===== src/rtl/sky130_sram_1rw_param.sv =====
// sky130_sram_1rw_param: parametrised 1RW synchronous SRAM with lane write mask, clear-on-reset and 1/2-cycle reads
module sky130_sram_1rw_param #(
    parameter int DATA_WIDTH     = 32,
    parameter int ADDR_WIDTH     = 4,
    parameter int WMASK_WIDTH    = 8,
    parameter int READ_LATENCY   = 1,
    parameter int WRITE_MODE     = 0,
    parameter int CLEAR_ON_RESET = 1,
    localparam int NUM_WMASKS    = DATA_WIDTH / WMASK_WIDTH,
    localparam int DEPTH         = 1 << ADDR_WIDTH
) (
    input  logic                  clk0,
    input  logic                  rst0,
    input  logic                  csb0,
    input  logic                  web0,
    input  logic [NUM_WMASKS-1:0] wmask0,
    input  logic [ADDR_WIDTH-1:0] addr0,
    input  logic [DATA_WIDTH-1:0] din0,
    output logic [DATA_WIDTH-1:0] dout0,
    output logic                  dout_valid0,
    output logic                  ready0
);
    typedef enum logic [1:0] {S_RESET, S_CLEAR, S_READY} state_t;

    state_t                state, state_n;
    logic [ADDR_WIDTH-1:0] clr_addr;
    logic                  clear_we, acc, out_en, stage_v;
    logic [DATA_WIDTH-1:0] mem [DEPTH];
    logic [DATA_WIDTH-1:0] rd_word, merged, out_word, stage_d;

    if (DATA_WIDTH % WMASK_WIDTH != 0) begin : g_bad_mask
        $error("DATA_WIDTH must be a multiple of WMASK_WIDTH");
    end
    if (READ_LATENCY != 1 && READ_LATENCY != 2) begin : g_bad_lat
        $error("READ_LATENCY must be 1 or 2");
    end
    if (WRITE_MODE < 0 || WRITE_MODE > 2) begin : g_bad_mode
        $error("WRITE_MODE must be 0, 1 or 2");
    end

    assign ready0   = state == S_READY;
    assign acc      = !rst0 && ready0 && !csb0;
    assign rd_word  = mem[addr0];
    assign out_en   = acc && (web0 || WRITE_MODE != 0);
    assign out_word = (!web0 && WRITE_MODE == 1) ? merged : rd_word;

    // Lane merge of incoming data over the currently stored word
    always_comb begin
        merged = rd_word;
        for (int i = 0; i < NUM_WMASKS; i++)
            if (wmask0[i]) merged[i*WMASK_WIDTH +: WMASK_WIDTH] = din0[i*WMASK_WIDTH +: WMASK_WIDTH];
    end

    // State register and clear pointer; reset restarts the clear from word 0
    always_ff @(posedge clk0) begin
        if (rst0) begin
            state    <= S_RESET;
            clr_addr <= '0;
        end else begin
            state    <= state_n;
            clr_addr <= clear_we ? clr_addr + 1'b1 : clr_addr;
        end
    end

    // Every non-ready cycle clears one word; the last word's clear makes the array ready
    always_comb begin
        state_n  = state;
        clear_we = 1'b0;
        if (state != S_READY) begin
            clear_we = CLEAR_ON_RESET != 0;
            state_n  = (CLEAR_ON_RESET == 0 || &clr_addr) ? S_READY : S_CLEAR;
        end
    end

    // Array write port: clear sequencer and user writes never overlap because writes need ready0
    always_ff @(posedge clk0) begin
        if (!rst0 && clear_we)
            mem[clr_addr] <= '0;
        else if (acc && !web0)
            mem[addr0] <= merged;
    end

    if (READ_LATENCY == 2) begin : g_lat2
        logic                  pipe_v;
        logic [DATA_WIDTH-1:0] pipe_d;
        // Extra read stage; flushed by reset so in-flight reads never pulse
        always_ff @(posedge clk0) begin
            if (rst0) begin
                pipe_v <= 1'b0;
                pipe_d <= '0;
            end else begin
                pipe_v <= out_en;
                pipe_d <= out_en ? out_word : pipe_d;
            end
        end
        assign stage_v = pipe_v;
        assign stage_d = pipe_d;
    end else begin : g_lat1
        assign stage_v = out_en;
        assign stage_d = out_word;
    end

    // Output register holds its value between updates
    always_ff @(posedge clk0) begin
        if (rst0) begin
            dout0       <= '0;
            dout_valid0 <= 1'b0;
        end else begin
            dout_valid0 <= stage_v;
            dout0       <= stage_v ? stage_d : dout0;
        end
    end
endmodule


===== config.mk =====
export PLATFORM = ihp-sg13g2
export DESIGN_NAME = sky130_sram_1rw_param
export DESIGN_NICKNAME = d
export VERILOG_FILES = /design/src/rtl/sky130_sram_1rw_param.sv
export SDC_FILE = /design/constraint.sdc
export NUM_CORES = 1
export LEC_CHECK = 0
export BUFFER_PORTS_ARGS = -buffer_cell sg13g2_buf_1
export CORE_MARGIN = 20
export CORE_UTILIZATION = 30
export CTS_CLUSTER_SIZE = 5
export DETAILED_ROUTE_END_ITERATION = 16
export PLACE_DENSITY_LB_ADDON = 0.1
export SYNTH_ARGS = -nofsm -noshare
export SYNTH_HDL_FRONTEND = slang
export SYNTH_SLANG_ARGS = --single-unit

===== constraint.sdc =====
create_clock -name clk0 -period 1.4 [get_ports clk0]
set_input_delay 0.14 -clock clk0 [delete_from_list [all_inputs] [get_ports clk0]]
set_output_delay 0.14 -clock clk0 [all_outputs]
set_load 0.01 [all_outputs]

==> metrics.csv, run 1 <==
metric,value,unit
Layout Utilization,41.44,%
vias in the first global route,24570,
global-route wire length before repair,199500,um
ratio of cells with drive above 1 in the final layout,23.75,%
Die Wd,460,um
Final Wtd Congestion,0.4814,
drt first-iter violations,999,
Layout fillers,10440,
worst-path cell chain,nand2b_2 -> inv_4 -> nand3_1 -> buf_8 -> buf_1 -> buf_8 -> mux2_1 -> nor2_2 -> buf_8 -> buf_16 -> buf_8 -> mux2_1,
Setup crit end kind,flop,
die height,460,um
Core Rows,110,
"most used cell, CP",buf_8,
P_leak,6997,nW
drt pass-1 iters,4,
max cap viols,0,
Post-Syn Area,0.05292,sq mm
CTS Buf Count,128,
clock sink count,551,
final hold vios,0,
peak supply drop,0.01393,V
Tapcells,0,
CP Class,flop to flop,
initial antenna violation count,1,
Netlist cell types,35,
final setup fails,419,
Max Clock Skew,0.01692,ns
TritonCTS clock tree,built,
Synth top area share,51.01,%
period utilisation layout,112.4,%
IO Count,78,
Worst-Margin Slew,0.3478,ns
CTS Buffer Depth,3,
Mean Syn Cell Area,20.08,sq um
Residual DRC,0,
fin. max-slew vios,0,
clock input transition at the sequential cells of the worst setup and hold paths,0.02,ns
status,"complete, but fails checks",
fin crit period,1.574,ns
H-tree lvl count,4,
port buffer count,77,
failing checks,"max-fanout violations, negative setup slack",
crit path DAT,1.81,ns
Root Driver,buf_16,
Worst EP required,1.64,ns
final wirelength,138700,um
Hold Crit Class,primary input to flop,
worst path bufs/invs,7,
Post-DP Area,0.06197,sq mm
post-route ant nets,0,
"Worst Setup Slack, final",-0.1742,ns
crit path launch type,flop,
main area contributors after synthesis,"dfrbpq_1 51%, mux2_1 15%, a21oi_1 7.2%",
Power Density,623.9,mW/mm^2
max-fanout violation count,1,
Yosys reg bits,551,
"area leader, netlist",dfrbpq_1,
register area share after synthesis,51.01,%
Worst-Skew Late Latency,0.37,ns
Core ar.,0.1744,sq mm
Max Fclk,635.2,MHz
DP Wirelength,104900,um
RSZ-0062 raised after global routing,yes,
CP max stage cell,dfrbpq_1,
most frequent cells in the layout,"551 x dfrbpq_1, 551 x tiehi, 424 x mux2_1, 361 x buf_1, 351 x o21ai_1",
Power Total,45.10,mW
largest net degree at the start of global routing,17,
nets,3908,
Top delay family on crit path,buffers and inverters,
CP peak stage delay,0.17,ns
total track usage,8.406,%
vias,22720,
Initial Util,30.34,%
Post-Place Worst Slack,-0.4993,ns
Worst slew margin,86.13,%
Ys Warns,1,
worst-path maximum fanout,6,
overflow left after global routing,0,
drt wl/cell,35.89,um
via density per instance,5.878,
"Area growth, synth to finish",36.60,%
Gate Count Post-Synth,2636,
Diodes inserted,0,
die area,0.2116,sq mm
post-route cell area,0.07229,sq mm
power breakdown:
part	total, mW	switching (mW)	internal [mW]
Combinational	3.06	1.56	1.50
Clock	19.3	5.88	13.4
Sequential	22.8	0.307	22.5
flip-flops by register name, indices dropped and copies added (netlist names):
| name | flops |
|---|---|
| state | 2 |
| dout0 | 32 |
| mem | 512 |
| dout_valid0 | 1 |
| clr_addr | 4 |
kinds of logic (layout without fill, tap and decap cells):
logic type / Yosys count / in the layout / synth area share, %
xor gates and xnor gates: 4 / 4 / 0.1097
and+or+nand+nor: 435 / 435 / 7.183
DFF: 551 / 551 / 51.01
buffers and inverters: 340 / 1019 / 9.994
AOI/OAI and AO/OA: 843 / 843 / 14.99
other: 1 / 551 / 0.01371
muxes: 462 / 462 / 16.71
per-stage QoR:
| stage | TNS [ns] | std cells | hold WS, ns |
|---|---|---|---|
| 4_1_cts | -43.21 | 3835 | 0.09197 |
| 6_report | -27.13 | 3865 | 0.1826 |
| 5_1_grt | -54.85 | 3865 | 0.1102 |
| 3_3_place_gp | -132.66 | 3644 | 0.2704 |
| 2_1_floorplan | 0 | 3186 | 0.2591 |
| 3_5_place_dp | -193.56 | 3648 | 0.2725 |
cell type report:
cell class / count / area [sq um] / share of cell area [%]
Clock inverter: 1 / 5.443 / 0.007530
Inverter: 20 / 123.4 / 0.1707
Clock buffer: 130 / 5875 / 8.127
Timing Repair Buffer: 868 / 13340 / 18.45
Multi-Input combinational cell: 1744 / 21950 / 30.37
Sequential cell: 551 / 26990 / 37.34
Tie cell: 551 / 3999 / 5.532
layer usage:
metal | share of wire [%] | vias to the layer above | GRT usage (%) | wire length, um
Metal1 | - | 11770 | - | -
Metal2 | 52 | 10700 | 19.31 | 71940
Metal3 | 47 | 244 | 14.62 | 65100
Metal4 | 1.2 | 4 | 0.08247 | 1638
Metal5 | 0.020 | - | 0 | 28
worst paths after layout:
path / from / endpoint / slack, ns / depth (start not counted)
worst max-delay path: state[0] / mem[3][5] / -0.17 / 12
worst min-delay path: din0[19] / mem[13][19] / 0.18 / 4
worst max register to register: state[0] / mem[3][5] / -0.17 / 12
worst min register to register: mem[12][22] / mem[12][22] / 0.28 / 2
cells in the mapped netlist, drive strengths merged:
master / number
dfrbpq: 551
mux2: 439
a21oi: 420
o21ai: 351
buf: 320
nor2: 181
nor4: 52
nand2b: 50
and2: 35
nand2: 34
a221oi: 29
nor3: 28
a21o: 26
mux4: 23
inv: 20
a22oi: 17
nand3: 17
or2: 12
nor2b: 11
nand3b: 8
nand4: 5
xor2: 3
or4: 2
tiehi: 1
xnor2: 1
tightest hold or removal path, delay by kind of cell:
| kind | cells | cell delay (ns) |
|---|---|---|
| compound gates | 2 | 0.14 |
| buf+inv | 2 | 0.18 |
what timing repair did:
action	CTS	global route
resized for setup	306	207
setup buffers	61	43
endpoints found under the setup margin	528	538
hold buffers	0	0
pin swaps	42	50
gates cloned	0	0
Power figures use the tool's default switching activity.
==> run 2, diff against run 1 <==
BUFFER_PORTS_ARGS = default   (was -buffer_cell sg13g2_buf_1)
DONT_BUFFER_PORTS = 1   (was default)
==> run 2 against run 1 <==
  * The run ends with negative hold slack, max-fanout violations, negative setup slack unresolved
  * Sequential share of layout area rose by 1.2 points
  * Core utilization fell by 1.3 points
  * Wire length fell by 1.2%
  * Combinational power fell by 12%
  * Sequential cell count did not move
  * Register-to-register slack improved by 0.09 ns
  * Clock skew fell by 0.0036 ns
  * Sequential power barely moved
  * Critical endpoint is now mem[9][24]
  * Highest routed layer unchanged
==> metrics.csv, run 2 (same netlist as run 1, synthesis figures left out) <==
metric,value,unit
CTS Buffer Depth,3,
crit path DAT,1.72,ns
Initial Util,30.34,%
Metal4 Track Usage GR,0.01964,%
Tapcells,0,
die area,0.2116,sq mm
Core ar.,0.1744,sq mm
drt wl/cell,37.51,um
worst reg2reg path depth,11,
Largest Register,mem,
vias in the first global route,23860,
worst-path maximum fanout,8,
Power Density,638.6,mW/mm^2
max-fanout violation count,1,
CP Class,flop to flop,
IO Count,78,
Worst EP required,1.63,ns
worst r2r dst,mem[9][24],
Reg power frac,50.9,%
via density per instance,5.989,
clock sink count,551,
drt first-iter violations,896,
Max Clock Skew,0.01332,ns
Final Wtd Congestion,0.4786,
Power Total,44.71,mW
most frequent cells in the layout,"551 x dfrbpq_1, 551 x tiehi, 432 x mux2_1, 351 x o21ai_1, 255 x a21oi_1",
largest net degree at the start of global routing,188,
Worst-Skew Late Latency,0.36,ns
RSZ-0062 raised after global routing,yes,
port buffer count,0,
fin. max-slew vios,0,
period utilisation layout,106.1,%
Largest regs,"mem x512, dout0 x32, clr_addr x4",
max cap viols,0,
"Worst Setup Slack, final",-0.08484,ns
initial antenna violation count,1,
crit path launch type,flop,
P_leak,7104,nW
vias,21880,
Metal2 usage,18.52,%
Seq. cell area,0.02699,sq mm
final setup fails,138,
failing checks,"negative hold slack, max-fanout violations, negative setup slack",
final hold vios,14,
Core Rows,110,
Max Fclk,673.5,MHz
Metal4 Wirelength,1205,um
nets,3696,
Worst Hold Endpoint,dout0[5],
Metal3 routed WL,66980,um
final wirelength,137000,um
drt pass-1 iters,4,
Residual DRC,0,
Metal2 WL,68840,um
die height,460,um
overflow left after global routing,0,
Worst-Margin Slew,0.3946,ns
WHS,-0.03132,ns
post-route ant nets,0,
worst r2r src,state[0],
number of flip-flops under the largest register name,512,
area of the multi-input gates,0.02210,sq mm
Worst slew margin,84.26,%
status,"complete, but fails checks",
Layout Utilization,40.13,%
peak supply drop,0.02149,V
ratio of cells with drive above 1 in the final layout,22.97,%
Internal Pwr Total,37.24,mW
"Area growth, synth to finish",32.29,%
DP Wirelength,97210,um
worst reg-to-reg setup slack,-0.08,ns
TritonCTS clock tree,built,
worst min-delay path startpoint,rst0,
layer carrying the most global-route usage,Metal2,
Clock Power Share,43.1,%
combinational share of power,6.0,%
total track usage,8.334,%
Diodes inserted,0,
Layout fillers,10520,
Hold Crit Class,primary input to flop,
fin crit period,1.485,ns
Sw Share,16.70,%
H-tree lvl count,4,
Setup crit end kind,flop,
global-route wire length before repair,197100,um
CTS Buf Count,128,
Die Wd,460,um
clock input transition at the sequential cells of the worst setup and hold paths,0.02,ns
hold path depth,2,
P_sw,7.466,mW
Metal3 Resource Use GR,15.05,%
Root Driver,buf_16,
run 2: cell types whose count changed in the layout (fill, tap and decap cells not counted), sizes merged:
cell / previous run / this run
buf: 998 / 779
dlygate4sd3: 0 / 7
run 2: routing by layer:
metal   vias to the layer above  part of all wire, %
Metal1                    11340                    -
Metal2                    10320                   50
Metal3                      224                   49
Metal4                        2                 0.88
Metal5                        -              0.00073
run 2: worst max path at each step:
stage,start,end,slack (ns),cells after the start
finish,state[0],mem[9][24],-0.08,11
global route,addr0[2],mem[0][27],-0.46,9
CTS,state[0],mem[8][15],-0.12,10
detailed placement,addr0[2],mem[0][19],-0.66,8
global placement,addr0[2],mem[5][20],-0.70,7
floorplan,rst0,mem[15][25],0.07,10
run 2: layout make-up:
type                       instances  share of cell area, %
sequential                       551                  38.56
multi-input combinational       1744                  31.56
timing repair buffer             656                  15.59
clock buffer                     130                  8.392
tie                              551                  5.712
inverter                          20                 0.1814
clock inverter                     1               0.007775
run 2: power groups by stage:
stage	Clock, mW	Sequential (mW)	Combinational, mW
2_1_floorplan	0	22.8	1.79
3_3_place_gp	0	22.9	2.30
5_1_grt	20.1	22.8	3.03
3_5_place_dp	0	22.9	2.32
4_1_cts	19.4	22.8	2.56
6_report	19.3	22.8	2.68
run 2: per-stage QoR:
stage               hold slack, ns  setup TNS (ns)  instance area (sq um)  cells  setup slack (ns)
floorplan                   0.2591               0                  56910   3186           0.06537
global placement            0.2394         -234.13                  59780   3435           -0.6980
detailed placement          0.2440         -225.92                  59780   3435           -0.6620
CTS                       0.003469          -24.85                  68700   3620           -0.1249
global route               0.01252         -151.90                  70010   3653           -0.4603
finish                    -0.03132          -2.443                  70010   3653          -0.08484
run 2: worst max-delay path, cell delays in order, from the launching register on:
cell      delay [ns]
dfrbpq_1        0.16
nand2b_2        0.14
inv_4           0.03
nand3_1         0.12
buf_2           0.12
buf_8           0.09
buf_8           0.08
mux2_2          0.16
nor2_2          0.08
buf_8           0.12
buf_16          0.10
mux2_1          0.16
run 2: repair_timing:
action,4_1_cts,5_1_grt
endpoints found under the hold margin,52,0
resized for setup,322,168
pin swaps,80,112
hold buffers,7,0
setup buffers,58,43
endpoints found under the setup margin,521,538
